--- src/rtl/tx_link_sequencer.sv ---
// -----------------------------------------------------------------------------
// tx_link_sequencer
//
// Octet-level sequencer for a JESD204B transmit lane. It sits in front of the
// 8b/10b encoder and chooses the character for each character-clock cycle:
// K28.5 during code-group synchronisation, the LMFC-aligned initial lane
// alignment sequence, and then user data. It also watches SYNC~ for resync
// requests (long low runs) and error reports (short low runs).
//
// Ports
//   clk          character clock
//   rst          asynchronous, active-high reset
//   i_syncn      SYNC~ from the receiver, already in the clk domain (low = request)
//   i_lmfc_edge  one-cycle pulse on the cycle before each LMFC boundary
//   i_cfg        ILAS configuration octets 0..13, octet n at [8n+7:8n]
//   i_data       user octet
//   i_vld        i_data is valid
//   o_data       octet to the link layer
//   o_k          o_data is a control character
//   o_ready      sequencer is in DATA and consumes i_data
//   o_state      0 = CGS, 1 = ILAS, 2 = DATA
//   o_err        one-cycle pulse on a short SYNC~ error report
// -----------------------------------------------------------------------------
module tx_link_sequencer #(
    parameter int F          = 1,
    parameter int K          = 32,
    parameter int ILAS_MF    = 4,
    parameter int RESYNC_LEN = 8
) (
    input  logic         clk,
    input  logic         rst,
    input  logic         i_syncn,
    input  logic         i_lmfc_edge,
    input  logic [111:0] i_cfg,
    input  logic [7:0]   i_data,
    input  logic         i_vld,
    output logic [7:0]   o_data,
    output logic         o_k,
    output logic         o_ready,
    output logic [1:0]   o_state,
    output logic         o_err
);

    typedef enum logic [1:0] {
        ST_CGS  = 2'd0,
        ST_ILAS = 2'd1,
        ST_DATA = 2'd2
    } state_e;

    // F*K is at most 1024, so a 10-bit octet counter covers every legal frame size.
    localparam int OC_W = 10;
    localparam int MF_W = (ILAS_MF > 1) ? $clog2(ILAS_MF) : 1;
    localparam int LC_W = $clog2(RESYNC_LEN + 1);

    localparam logic [OC_W-1:0] OC_LAST = OC_W'(F * K - 1);
    localparam logic [MF_W-1:0] MF_LAST = MF_W'(ILAS_MF - 1);
    localparam logic [MF_W-1:0] MF_ONE  = MF_W'(1);
    localparam logic [LC_W-1:0] LC_TRIG = LC_W'(RESYNC_LEN - 1);

    localparam logic [7:0] K_28_5 = 8'hBC;
    localparam logic [7:0] K_R    = 8'h1C;
    localparam logic [7:0] K_A    = 8'h7C;
    localparam logic [7:0] K_Q    = 8'h9C;

    state_e          state_q, state_d;
    logic [OC_W-1:0] oc_q, oc_d;
    logic [MF_W-1:0] mf_q, mf_d;
    logic [LC_W-1:0] lc_q, lc_d;
    logic            syncn_hi_q, syncn_hi_d;
    logic [7:0]      data_q, data_d;
    logic            k_q, k_d;
    logic            ready_q, ready_d;
    logic            err_q, err_d;

    logic            oc_last;
    logic [127:0]    cfg_pad;

    assign oc_last = (oc_q == OC_LAST);
    // Padding lets a 4-bit octet index address the table without running off the end.
    assign cfg_pad = {16'h0000, i_cfg};

    // Next-state logic: sequencing, counters and the SYNC~ monitor.
    always_comb begin
        // NOTE: every variable gets a default before any branch so no latch is inferred.
        state_d    = state_q;
        oc_d       = oc_q;
        mf_d       = mf_q;
        lc_d       = lc_q;
        syncn_hi_d = syncn_hi_q;
        err_d      = 1'b0;

        case (state_q)
            ST_ILAS: begin
                if (oc_last) begin
                    oc_d = '0;
                    if (mf_q == MF_LAST) begin
                        state_d = ST_DATA;
                        mf_d    = '0;
                    end else begin
                        mf_d = mf_q + 1'b1;
                    end
                end else begin
                    oc_d = oc_q + 1'b1;
                end
            end
            ST_DATA: begin
                oc_d = oc_last ? '0 : oc_q + 1'b1;
            end
            default: begin
                // CGS, and the unused encoding which falls back to CGS.
                state_d    = ST_CGS;
                syncn_hi_d = i_syncn;
                lc_d       = '0;
                oc_d       = '0;
                mf_d       = '0;
                // The registered flag is used, so a SYNC~ rising in the LMFC cycle itself is too late.
                if (syncn_hi_q && i_lmfc_edge) begin
                    state_d = ST_ILAS;
                end
            end
        endcase

        // The monitor is evaluated last so a resync overrides the ILAS->DATA step.
        if (state_q == ST_ILAS || state_q == ST_DATA) begin
            if (!i_syncn) begin
                lc_d = lc_q + 1'b1;
                if (lc_q == LC_TRIG) begin
                    state_d    = ST_CGS;
                    oc_d       = '0;
                    mf_d       = '0;
                    syncn_hi_d = 1'b0;
                end
            end else begin
                lc_d  = '0;
                err_d = (lc_q != '0);
            end
        end
    end

    // Output decode from the next state, so the registered octet lines up with the state it belongs to.
    always_comb begin
        logic [3:0] cfg_idx;
        logic       cfg_slot;

        cfg_idx  = oc_d[3:0] - 4'd2;
        cfg_slot = (oc_d[OC_W-1:4] == '0) && (oc_d[3:1] != 3'b000);
        data_d   = K_28_5;
        k_d      = 1'b1;
        ready_d  = 1'b0;

        case (state_d)
            ST_ILAS: begin
                if (oc_d == '0) begin
                    data_d = K_R;
                end else if (oc_d == OC_LAST) begin
                    data_d = K_A;
                end else if (mf_d == MF_ONE && oc_d == OC_W'(1)) begin
                    data_d = K_Q;
                end else if (mf_d == MF_ONE && cfg_slot) begin
                    data_d = cfg_pad[{cfg_idx, 3'b000} +: 8];
                    k_d    = 1'b0;
                end else begin
                    data_d = oc_d[7:0];
                    k_d    = 1'b0;
                end
            end
            ST_DATA: begin
                ready_d = 1'b1;
                k_d     = 1'b0;
                // Only octets offered while o_ready was already high are consumed.
                data_d  = (ready_q && i_vld) ? i_data : 8'h00;
            end
            default: begin
                data_d = K_28_5;
            end
        endcase
    end

    // NOTE: sequential state uses non-blocking assignments so all flops update together.
    always_ff @(posedge clk or posedge rst) begin
        if (rst) begin
            state_q    <= ST_CGS;
            oc_q       <= '0;
            mf_q       <= '0;
            lc_q       <= '0;
            syncn_hi_q <= 1'b0;
            data_q     <= K_28_5;
            k_q        <= 1'b1;
            ready_q    <= 1'b0;
            err_q      <= 1'b0;
        end else begin
            state_q    <= state_d;
            oc_q       <= oc_d;
            mf_q       <= mf_d;
            lc_q       <= lc_d;
            syncn_hi_q <= syncn_hi_d;
            data_q     <= data_d;
            k_q        <= k_d;
            ready_q    <= ready_d;
            err_q      <= err_d;
        end
    end

    assign o_data  = data_q;
    assign o_k     = k_q;
    assign o_ready = ready_q;
    assign o_state = state_q;
    assign o_err   = err_q;

endmodule

--- config.mk ---
export PLATFORM = asap7
export DESIGN_NAME = tx_link_sequencer
export DESIGN_NICKNAME = d
export VERILOG_FILES = /design/src/rtl/tx_link_sequencer.sv
export SDC_FILE = /design/constraint.sdc
export NUM_CORES = 1
export LEC_CHECK = 0
export BUFFER_PORTS_ARGS = -buffer_cell BUFx2_ASAP7_75t_R
export CAP_MARGIN = 0
export CORE_MARGIN = 1
export CORE_UTILIZATION = 25
export CORNER = TC
export DETAILED_ROUTE_END_ITERATION = 8
export PLACE_DENSITY = 0.48
export SKIP_CTS_REPAIR_TIMING = 1
export SLEW_MARGIN = 10
export SYNTH_ARGS = -nofsm -noshare
export SYNTH_HDL_FRONTEND = slang
export SYNTH_SLANG_ARGS = --single-unit
--- constraint.sdc ---
# times in ps, capacitances in fF
create_clock -name clk -period 688 [get_ports clk]
set_input_delay 68.8 -clock clk [delete_from_list [all_inputs] [get_ports clk]]
set_output_delay 68.8 -clock clk [all_outputs]
set_load 1 [all_outputs]
==> key figures, run 1 <==
Place
  • GPL Wtd Cong: 0.555
  • Placed cell count: 619
  • Post-DP HPWL: 1.18 mm
  • Port Buf Inserts: 137
  • Area post-placement: 58.5 um2

STA
  • Total negative setup slack: 0 ps
  • Worst-Margin Slew: 172 ps
  • Fin. Hold Viols: 0
  • Clock Skews: 3.56 ps
  • Period minus WS final: 493 ps
  • # setup viols final: 0
  • Crit share post-route: 71.6%
  • Relative slew slack: 46.2%
  • Fmax: 2030 MHz
  • Max-slew violations: 0
  • RSZ-0062 raised after global routing: false

Finish
  • Inserted Diodes: 0
  • Non-Filler Instances: 627
  • Design Area, Final: 59.5 um2
  • Fill cell count: 931
  • Area Overhead vs Synth: 27.3%
  • Nets: 651
  • Share of cells above drive strength 1: 45.9%

Synth
  • Compound-Gate Fraction of Synth Area: 36.2%
  • Register bit total from synthesis: 29
  • Seq/Total Area, Yosys: 23.5%
  • Ys flop type: DFFASRHQNx1
  • Area share of xor/xnor cells in the synthesized design: 3.77%
  • Largest family of logic cells by synthesized area: compound AO/OA/AOI/OAI gates
  • Syn Inst Count: 383
  • Simple-Gate Fraction of Synth Area: 27.8%
  • Cell variety after synth: 42
  • Yosys warning total: 1
  • Adder-cell area share of the yosys netlist: 0%
  • Syn Area/Cell: 0.122 um2
  • FFs w/ async S/R, synth: 100%
  • Synthesized area: 46.8 um2

Global route
  • GRT Total Usage: 6.92%
  • Gr ovfl total: 0
  • Pin count of the biggest net entering global routing: 59
  • First-pass GRT wire length: 2.18 mm
  • Vias in the first global route: 4205

Floorplanning
  • Die area: 246 um2
  • Core Area: 184 um2
  • Initial core utilization: 25.5%
  • IO Count: 138
  • Die Span Y: 15.7 um
  • Die Span X: 15.7 um
  • Core Rows: 50

Clock tree
  • CTS buffer count: 5
  • Clock-pin slew on the worst setup and hold paths: 20 ps
  • Clock Sinks: 29
  • H-tree levels: 2
  • Clock latency at the later pin of the worst-skew pair: 55 ps
  • Root Driver: BUFx4
  • CTS tree: done
  • Clock Path Buffers: 2

Detailed routing
  • Drt total wl: 1.45 mm
  • DR DRC count: 0
  • DR pass1 iterations: 4
  • Wirelength per Cell: 2.31 um
  • Drt first-iter violations: 163
  • Antenna-violating nets left: 0
  • Vias: 4451
  • Vias per inst: 7.10

Critical path
  • Crit-path leading delay family: compound AO/OA/AOI/OAI gates
  • Critical Path RT: 726 ps
  • Critical Path End Type: flop
  • CP max stage cell: DFFASRHQNx1
  • Crit path depth: 8
  • Worst path arrival time: 531 ps
  • Crit Path Max Fanout: 44
  • Worst r2r path cells: 8
  • Reg-to-Reg End: o_data[3]
  • CP bufs+invs: 1
  • Worst setup SP type: flop
  • Reg2reg setup slack: 195 ps
  • Crit Reg-Reg Startpoint: o_ready
  • Crit. Startpoint: o_ready
  • Critical Path Sink: o_data[3]
  • Cell chain of the critical path: XOR2x2, OA31x2, BUFx3, AND3x1, OR2x2, OA211x2, OA22x2, AO211x2
  • Max incr delay on CP: 89 ps
  • Worst Setup Path Type: reg2reg

Pwr
  • Power Dens Cells: 6440 nW/um2
  • Peak VDD IR: 1.29 mV
  • Power, Total: 383 uW
  • Static Leak: 45.4 nW

Flow run
  • Max-Cap Viols: 0

Status
  • Status: finished, final reports clean

Min path
  • Worst hold path type: in2reg
==> kinds of logic after synthesis <==
kind of cell / after synthesis
buffers and inverters: 61
other: 1
AOI/OAI and AO/OA: 143
and+or+nand+nor: 138
DFF: 29
xor gates and xnor gates: 11
==> placed cells by master (no fill, tap or decap), types with 8 or more instances in the layout <==
cell / n
BUFx2: 138
AND3x1: 68
AO21x1: 51
OA21x2: 31
DFFASRHQNx1: 29
TIEHIx1: 29
INVx1: 26
AO221x1: 17
NAND2x1: 12
AND2x2: 10
OA211x2: 9
OR2x2: 8
==> report_power, final <==
group	internal (mW)	total (mW)	switching [mW]
clock	0.0266	0.0446	0.0180
sequential	0.0509	0.0601	0.00914
combinational	0.135	0.279	0.144
total	0.213	0.383	0.171
==> synth_stat cells, types with 2 or more instances <==
| library cell | number | area share [%] |
|---|---|---|
| AND2x2 | 10 | 1.9 |
| AND3x1 | 68 | 13 |
| AND4x1 | 7 | 1.5 |
| AO211x2 | 4 | 2.0 |
| AO21x1 | 51 | 9.5 |
| AO221x1 | 17 | 5.3 |
| AO22x1 | 4 | 1.1 |
| AO31x2 | 3 | 1.5 |
| AO32x1 | 3 | 0.75 |
| BUFx2 | 29 | 4.5 |
| BUFx6f | 4 | 1.2 |
| DFFASRHQNx1 | 29 | 24 |
| INVx1 | 26 | 2.4 |
| NAND2x1 | 12 | 2.2 |
| NAND3x1 | 3 | 1.0 |
| NOR2x1 | 6 | 1.1 |
| NOR3x1 | 4 | 1.4 |
| OA211x2 | 9 | 2.2 |
| OA21x2 | 31 | 6.8 |
| OA221x2 | 2 | 1.0 |
| OA22x2 | 4 | 1.2 |
| OA31x2 | 3 | 1.4 |
| OAI21x1 | 6 | 1.5 |
| OR2x2 | 8 | 1.5 |
| OR3x1 | 7 | 1.3 |
| OR4x1 | 4 | 0.87 |
| OR5x1 | 4 | 1.0 |
| OR5x2 | 2 | 0.56 |
| XNOR2x2 | 6 | 2.1 |
| XOR2x2 | 5 | 1.7 |
==> final cells by class <==
type / count / area, um2 / area share [%]
Multi-Input combinational cell: 292 / 31.7 / 53.3
Sequential cell: 29 / 11.0 / 18.5
Timing Repair Buffer: 142 / 10.4 / 17.5
Tap cell: 100 / 2.92 / 4.90
Tie cell: 29 / 1.27 / 2.13
Inverter: 27 / 1.22 / 2.06
Clock buffer: 8 / 0.991 / 1.67
==> per-layer routing <==
layer | routed length (um) | track usage, % | vias to the layer above | share of wire, %
M5 | 69 | 1.85 | 0 | 4.8
M7 | 0 | 0 | - | 0
M6 | 0 | 0 | 0 | 0
M3 | 603 | 11.9 | 319 | 42
M1 | - | - | 1691 | -
M4 | 169 | 3.33 | 72 | 12
M2 | 605 | 17.0 | 2369 | 42
==> sequential cells by signal (all words and copies together), names as in the netlist <==
signal and count:
o_err 1, o_data 8, mf_q 2, o_ready 1, oc_q 10, o_k 1
lc_q 4, o_state 1, syncn_hi_q 1
==> worst register-to-register path: stages (launching register included) <==
cell and delay [ps]:
DFFASRHQNx1 89, XOR2x2 52, OA31x2 85, BUFx3 77, AND3x1 55, OR2x2 39, OA211x2 30, OA22x2 24
AO211x2 26
==> how the worst min path moves through the flow <==
stage	cells after the start	from	end	slack, ps
2_1_floorplan	1	i_syncn	o_err	70
3_3_place_gp	2	syncn_hi_q	syncn_hi_q	76
3_5_place_dp	2	syncn_hi_q	syncn_hi_q	76
4_1_cts	2	i_syncn	o_err	35
5_1_grt	2	i_syncn	o_err	33
6_report	2	i_syncn	o_err	35
==> stage by stage <==
stage	hold WS [ps]	util (%)	setup slack [ps]
detailed placement	75.8	31.9	200
floorplan	70.4	-	293
global placement	75.8	31.9	205
CTS	35.0	32.4	195
global route	33.3	32.4	171
finish	35.1	32.4	195
No activity file was read; power rests on OpenSTA's default activity.
==> inputs of run 2 (changes only) <==
Clock period 688 ps to 457 ps, I/O delays scaled along.
==> run 2 against run 1 <==
- cell count is 1.1% higher
- worst setup slack worse by 160 ps
- hold slack worse by 23 ps
- global-route usage is 0.11 points higher
- count of clock-buffer cells in the layout stayed put
- critical path depth stayed put
- flip-flop and latch count stayed put
- critical path type unchanged
- critical endpoint is now o_data[0]
- highest routed layer unchanged
==> key figures, run 2 (synthesis gave the netlist of run 1 again) <==
Finish
  • Share of cells above drive strength 1: 46.6% (was 45.9%)
  • Most frequent cells in the layout: BUFx2, AND3x1, AO21x1 (unchanged)
  • Most common cell after layout, fill and taps aside: BUFx2 (unchanged)
  • Area Overhead vs Synth: 28.9% (was 27.3%)
  • Nets: 658 (was 651)
  • Most flops, register: oc_q (unchanged)
  • Inserted Diodes: 0 (unchanged)
  • Largest register FFs: 10 (unchanged)

Pwr
  • Net Sw Frac: 44.2% (was 44.5%)
  • Power share of the clock group: 12.0% (was 11.6%)
  • Reg power frac: 14.9% (was 15.7%)
  • Gate power share: 73.1% (was 72.7%)
  • Int Pwr: 329 uW (was 213 uW)
  • Static Leak: 46.8 nW (was 45.4 nW)
  • Power Dens Cells: 9770 nW/um2 (was 6440 nW/um2)
  • NetSw: 260 uW (was 171 uW)
  • Peak VDD IR: 2.53 mV (was 1.29 mV)

Place
  • GPL Wtd Cong: 0.564 (was 0.555)
  • Place WS: 40.3 ps (was 200 ps)
  • Post-DP HPWL: 1.20 mm (was 1.18 mm)
  • Port Buf Inserts: 137 (unchanged)

Global route
  • Gr ovfl total: 0 (unchanged)
  • First-pass GRT wire length: 2.19 mm (was 2.18 mm)
  • GRT Total Usage: 7.04% (was 6.92%)
  • Vias in the first global route: 4204 (was 4205)
  • Pin count of the biggest net entering global routing: 61 (was 59)

Critical path
  • Worst path arrival time: 458 ps (was 531 ps)
  • Worst Setup Path Type: reg2reg (unchanged)
  • Critical Path RT: 495 ps (was 726 ps)
  • Worst setup SP type: flop (unchanged)
  • Critical Path End Type: flop (unchanged)
  • Crit Path Max Fanout: 35 (was 44)

STA
  • # setup viols final: 0 (unchanged)
  • Crit share post-route: 91.9% (was 71.6%)
  • Period minus WS final: 420 ps (was 493 ps)
  • RSZ-0062 raised after global routing: false (unchanged)
  • Fin. Hold Viols: 0 (unchanged)
  • Total negative setup slack: 0 ps (unchanged)
  • Clock Skews: 2.57 ps (was 3.56 ps)
  • Max-slew violations: 0 (unchanged)
  • Setup slack after layout: 37.0 ps (was 195 ps)
  • Fmax: 2380 MHz (was 2030 MHz)
  • Relative slew slack: 64.3% (was 46.2%)
  • Worst-Margin Slew: 114 ps (was 172 ps)

Detailed routing
  • DR DRC count: 0 (unchanged)
  • Routed wl M3: 638 um (was 603 um)
  • Drt total wl: 1.48 mm (was 1.45 mm)
  • Vias per inst: 7.00 (was 7.10)
  • Antenna-violating nets left: 0 (unchanged)
  • DR pass1 iterations: 4 (unchanged)
  • Wirelength per Cell: 2.33 um (was 2.31 um)
  • Drt first-iter violations: 113 (was 163)
  • WL M2: 596 um (was 605 um)
  • M4 wire length: 170 um (was 169 um)
  • Vias: 4438 (was 4451)

Clock tree
  • Clock Sinks: 29 (unchanged)
  • CTS buffer count: 5 (unchanged)
  • Clock latency at the later pin of the worst-skew pair: 55 ps (about the same)
  • Root Driver: BUFx4 (unchanged)
  • Clock-pin slew on the worst setup and hold paths: 20 ps (about the same)
  • Clock Path Buffers: 2 (unchanged)
  • CTS tree: done (unchanged)
  • H-tree levels: 2 (unchanged)

Floorplanning
  • Initial core utilization: 25.5% (unchanged)
  • Die Span X: 15.7 um (unchanged)
  • Die Span Y: 15.7 um (unchanged)
  • Die area: 246 um2 (unchanged)
  • Core Area: 184 um2 (unchanged)
  • IO Count: 138 (unchanged)
  • Core Rows: 50 (unchanged)

Min path
  • Worst hold path type: in2reg (unchanged)

Flow run
  • Max-Cap Viols: 0 (unchanged)

Status
  • Status: finished, final reports clean (unchanged)
run 2: cell types whose count changed in the layout (fill, tap and decap cells not counted), sizes merged:
cell | before | now
BUF | 150 | 157
run 2: worst max-delay path, cell delays in order (launching register included):
cell	delay [ps]
DFFASRHQNx1	79
XOR2x2	52
OA31x2	47
BUFx3	54
AND4x1	46
OR5x2	28
AND3x2	42
OA211x2	30
AO21x2	20
run 2: layout make-up:
class | count | area (um2)
fill | 929 | 123
multi-input combinational | 292 | 31.7
clock buffer | 8 | 1.06
tie | 29 | 1.27
sequential | 29 | 11.0
timing repair buffer | 149 | 11.1
tap | 100 | 2.92
inverter | 27 | 1.22
run 2: final timing paths:
check	end	slack, ps	from	cells past startpoint
setup / recovery	o_data[0]	37	o_state[0]	8
hold / removal	o_err	13	i_syncn	2
setup reg to reg	o_data[0]	37	o_state[0]	8
hold reg to reg	syncn_hi_q	77	syncn_hi_q	2
max in group asynchronous	o_data[2]	381	rst	3
min in group asynchronous	o_data[6]	21	rst	3
run 2: power groups by stage:
stage | Combinational (mW) | Clock [mW] | Sequential [mW]
after floorplan | 0.376 | 0 | 0.0856
after global placement | 0.429 | 0 | 0.0894
after detailed placement | 0.429 | 0 | 0.0895
after CTS | 0.430 | 0.0722 | 0.0878
after global routing | 0.451 | 0.0749 | 0.0888
final | 0.431 | 0.0709 | 0.0876
run 2: metal layers:
layer  GRT usage (%)  part of all wire [%]
M5              2.20                   4.7
M3              12.6                    43
M7                 0                     0
M4              3.59                    12
M2              16.2                    40
M6                 0                     0
run 2: stage by stage:
| step | power (mW) | instances | hold slack (ps) | util, % | instance area, um2 |
|---|---|---|---|---|---|
| 6_report | 0.589 | 634 | 12.6 | 32.8 | 60.3 |
| 5_1_grt | 0.615 | 634 | 10.9 | 32.8 | 60.3 |
| 4_1_cts | 0.590 | 634 | 11.4 | 32.8 | 60.3 |
| 3_5_place_dp | 0.518 | 626 | 73.5 | 32.2 | 59.2 |
| 3_3_place_gp | 0.519 | 626 | 74.2 | 32.2 | 59.2 |
| 2_1_floorplan | 0.462 | 411 | 47.3 | - | 48.0 |
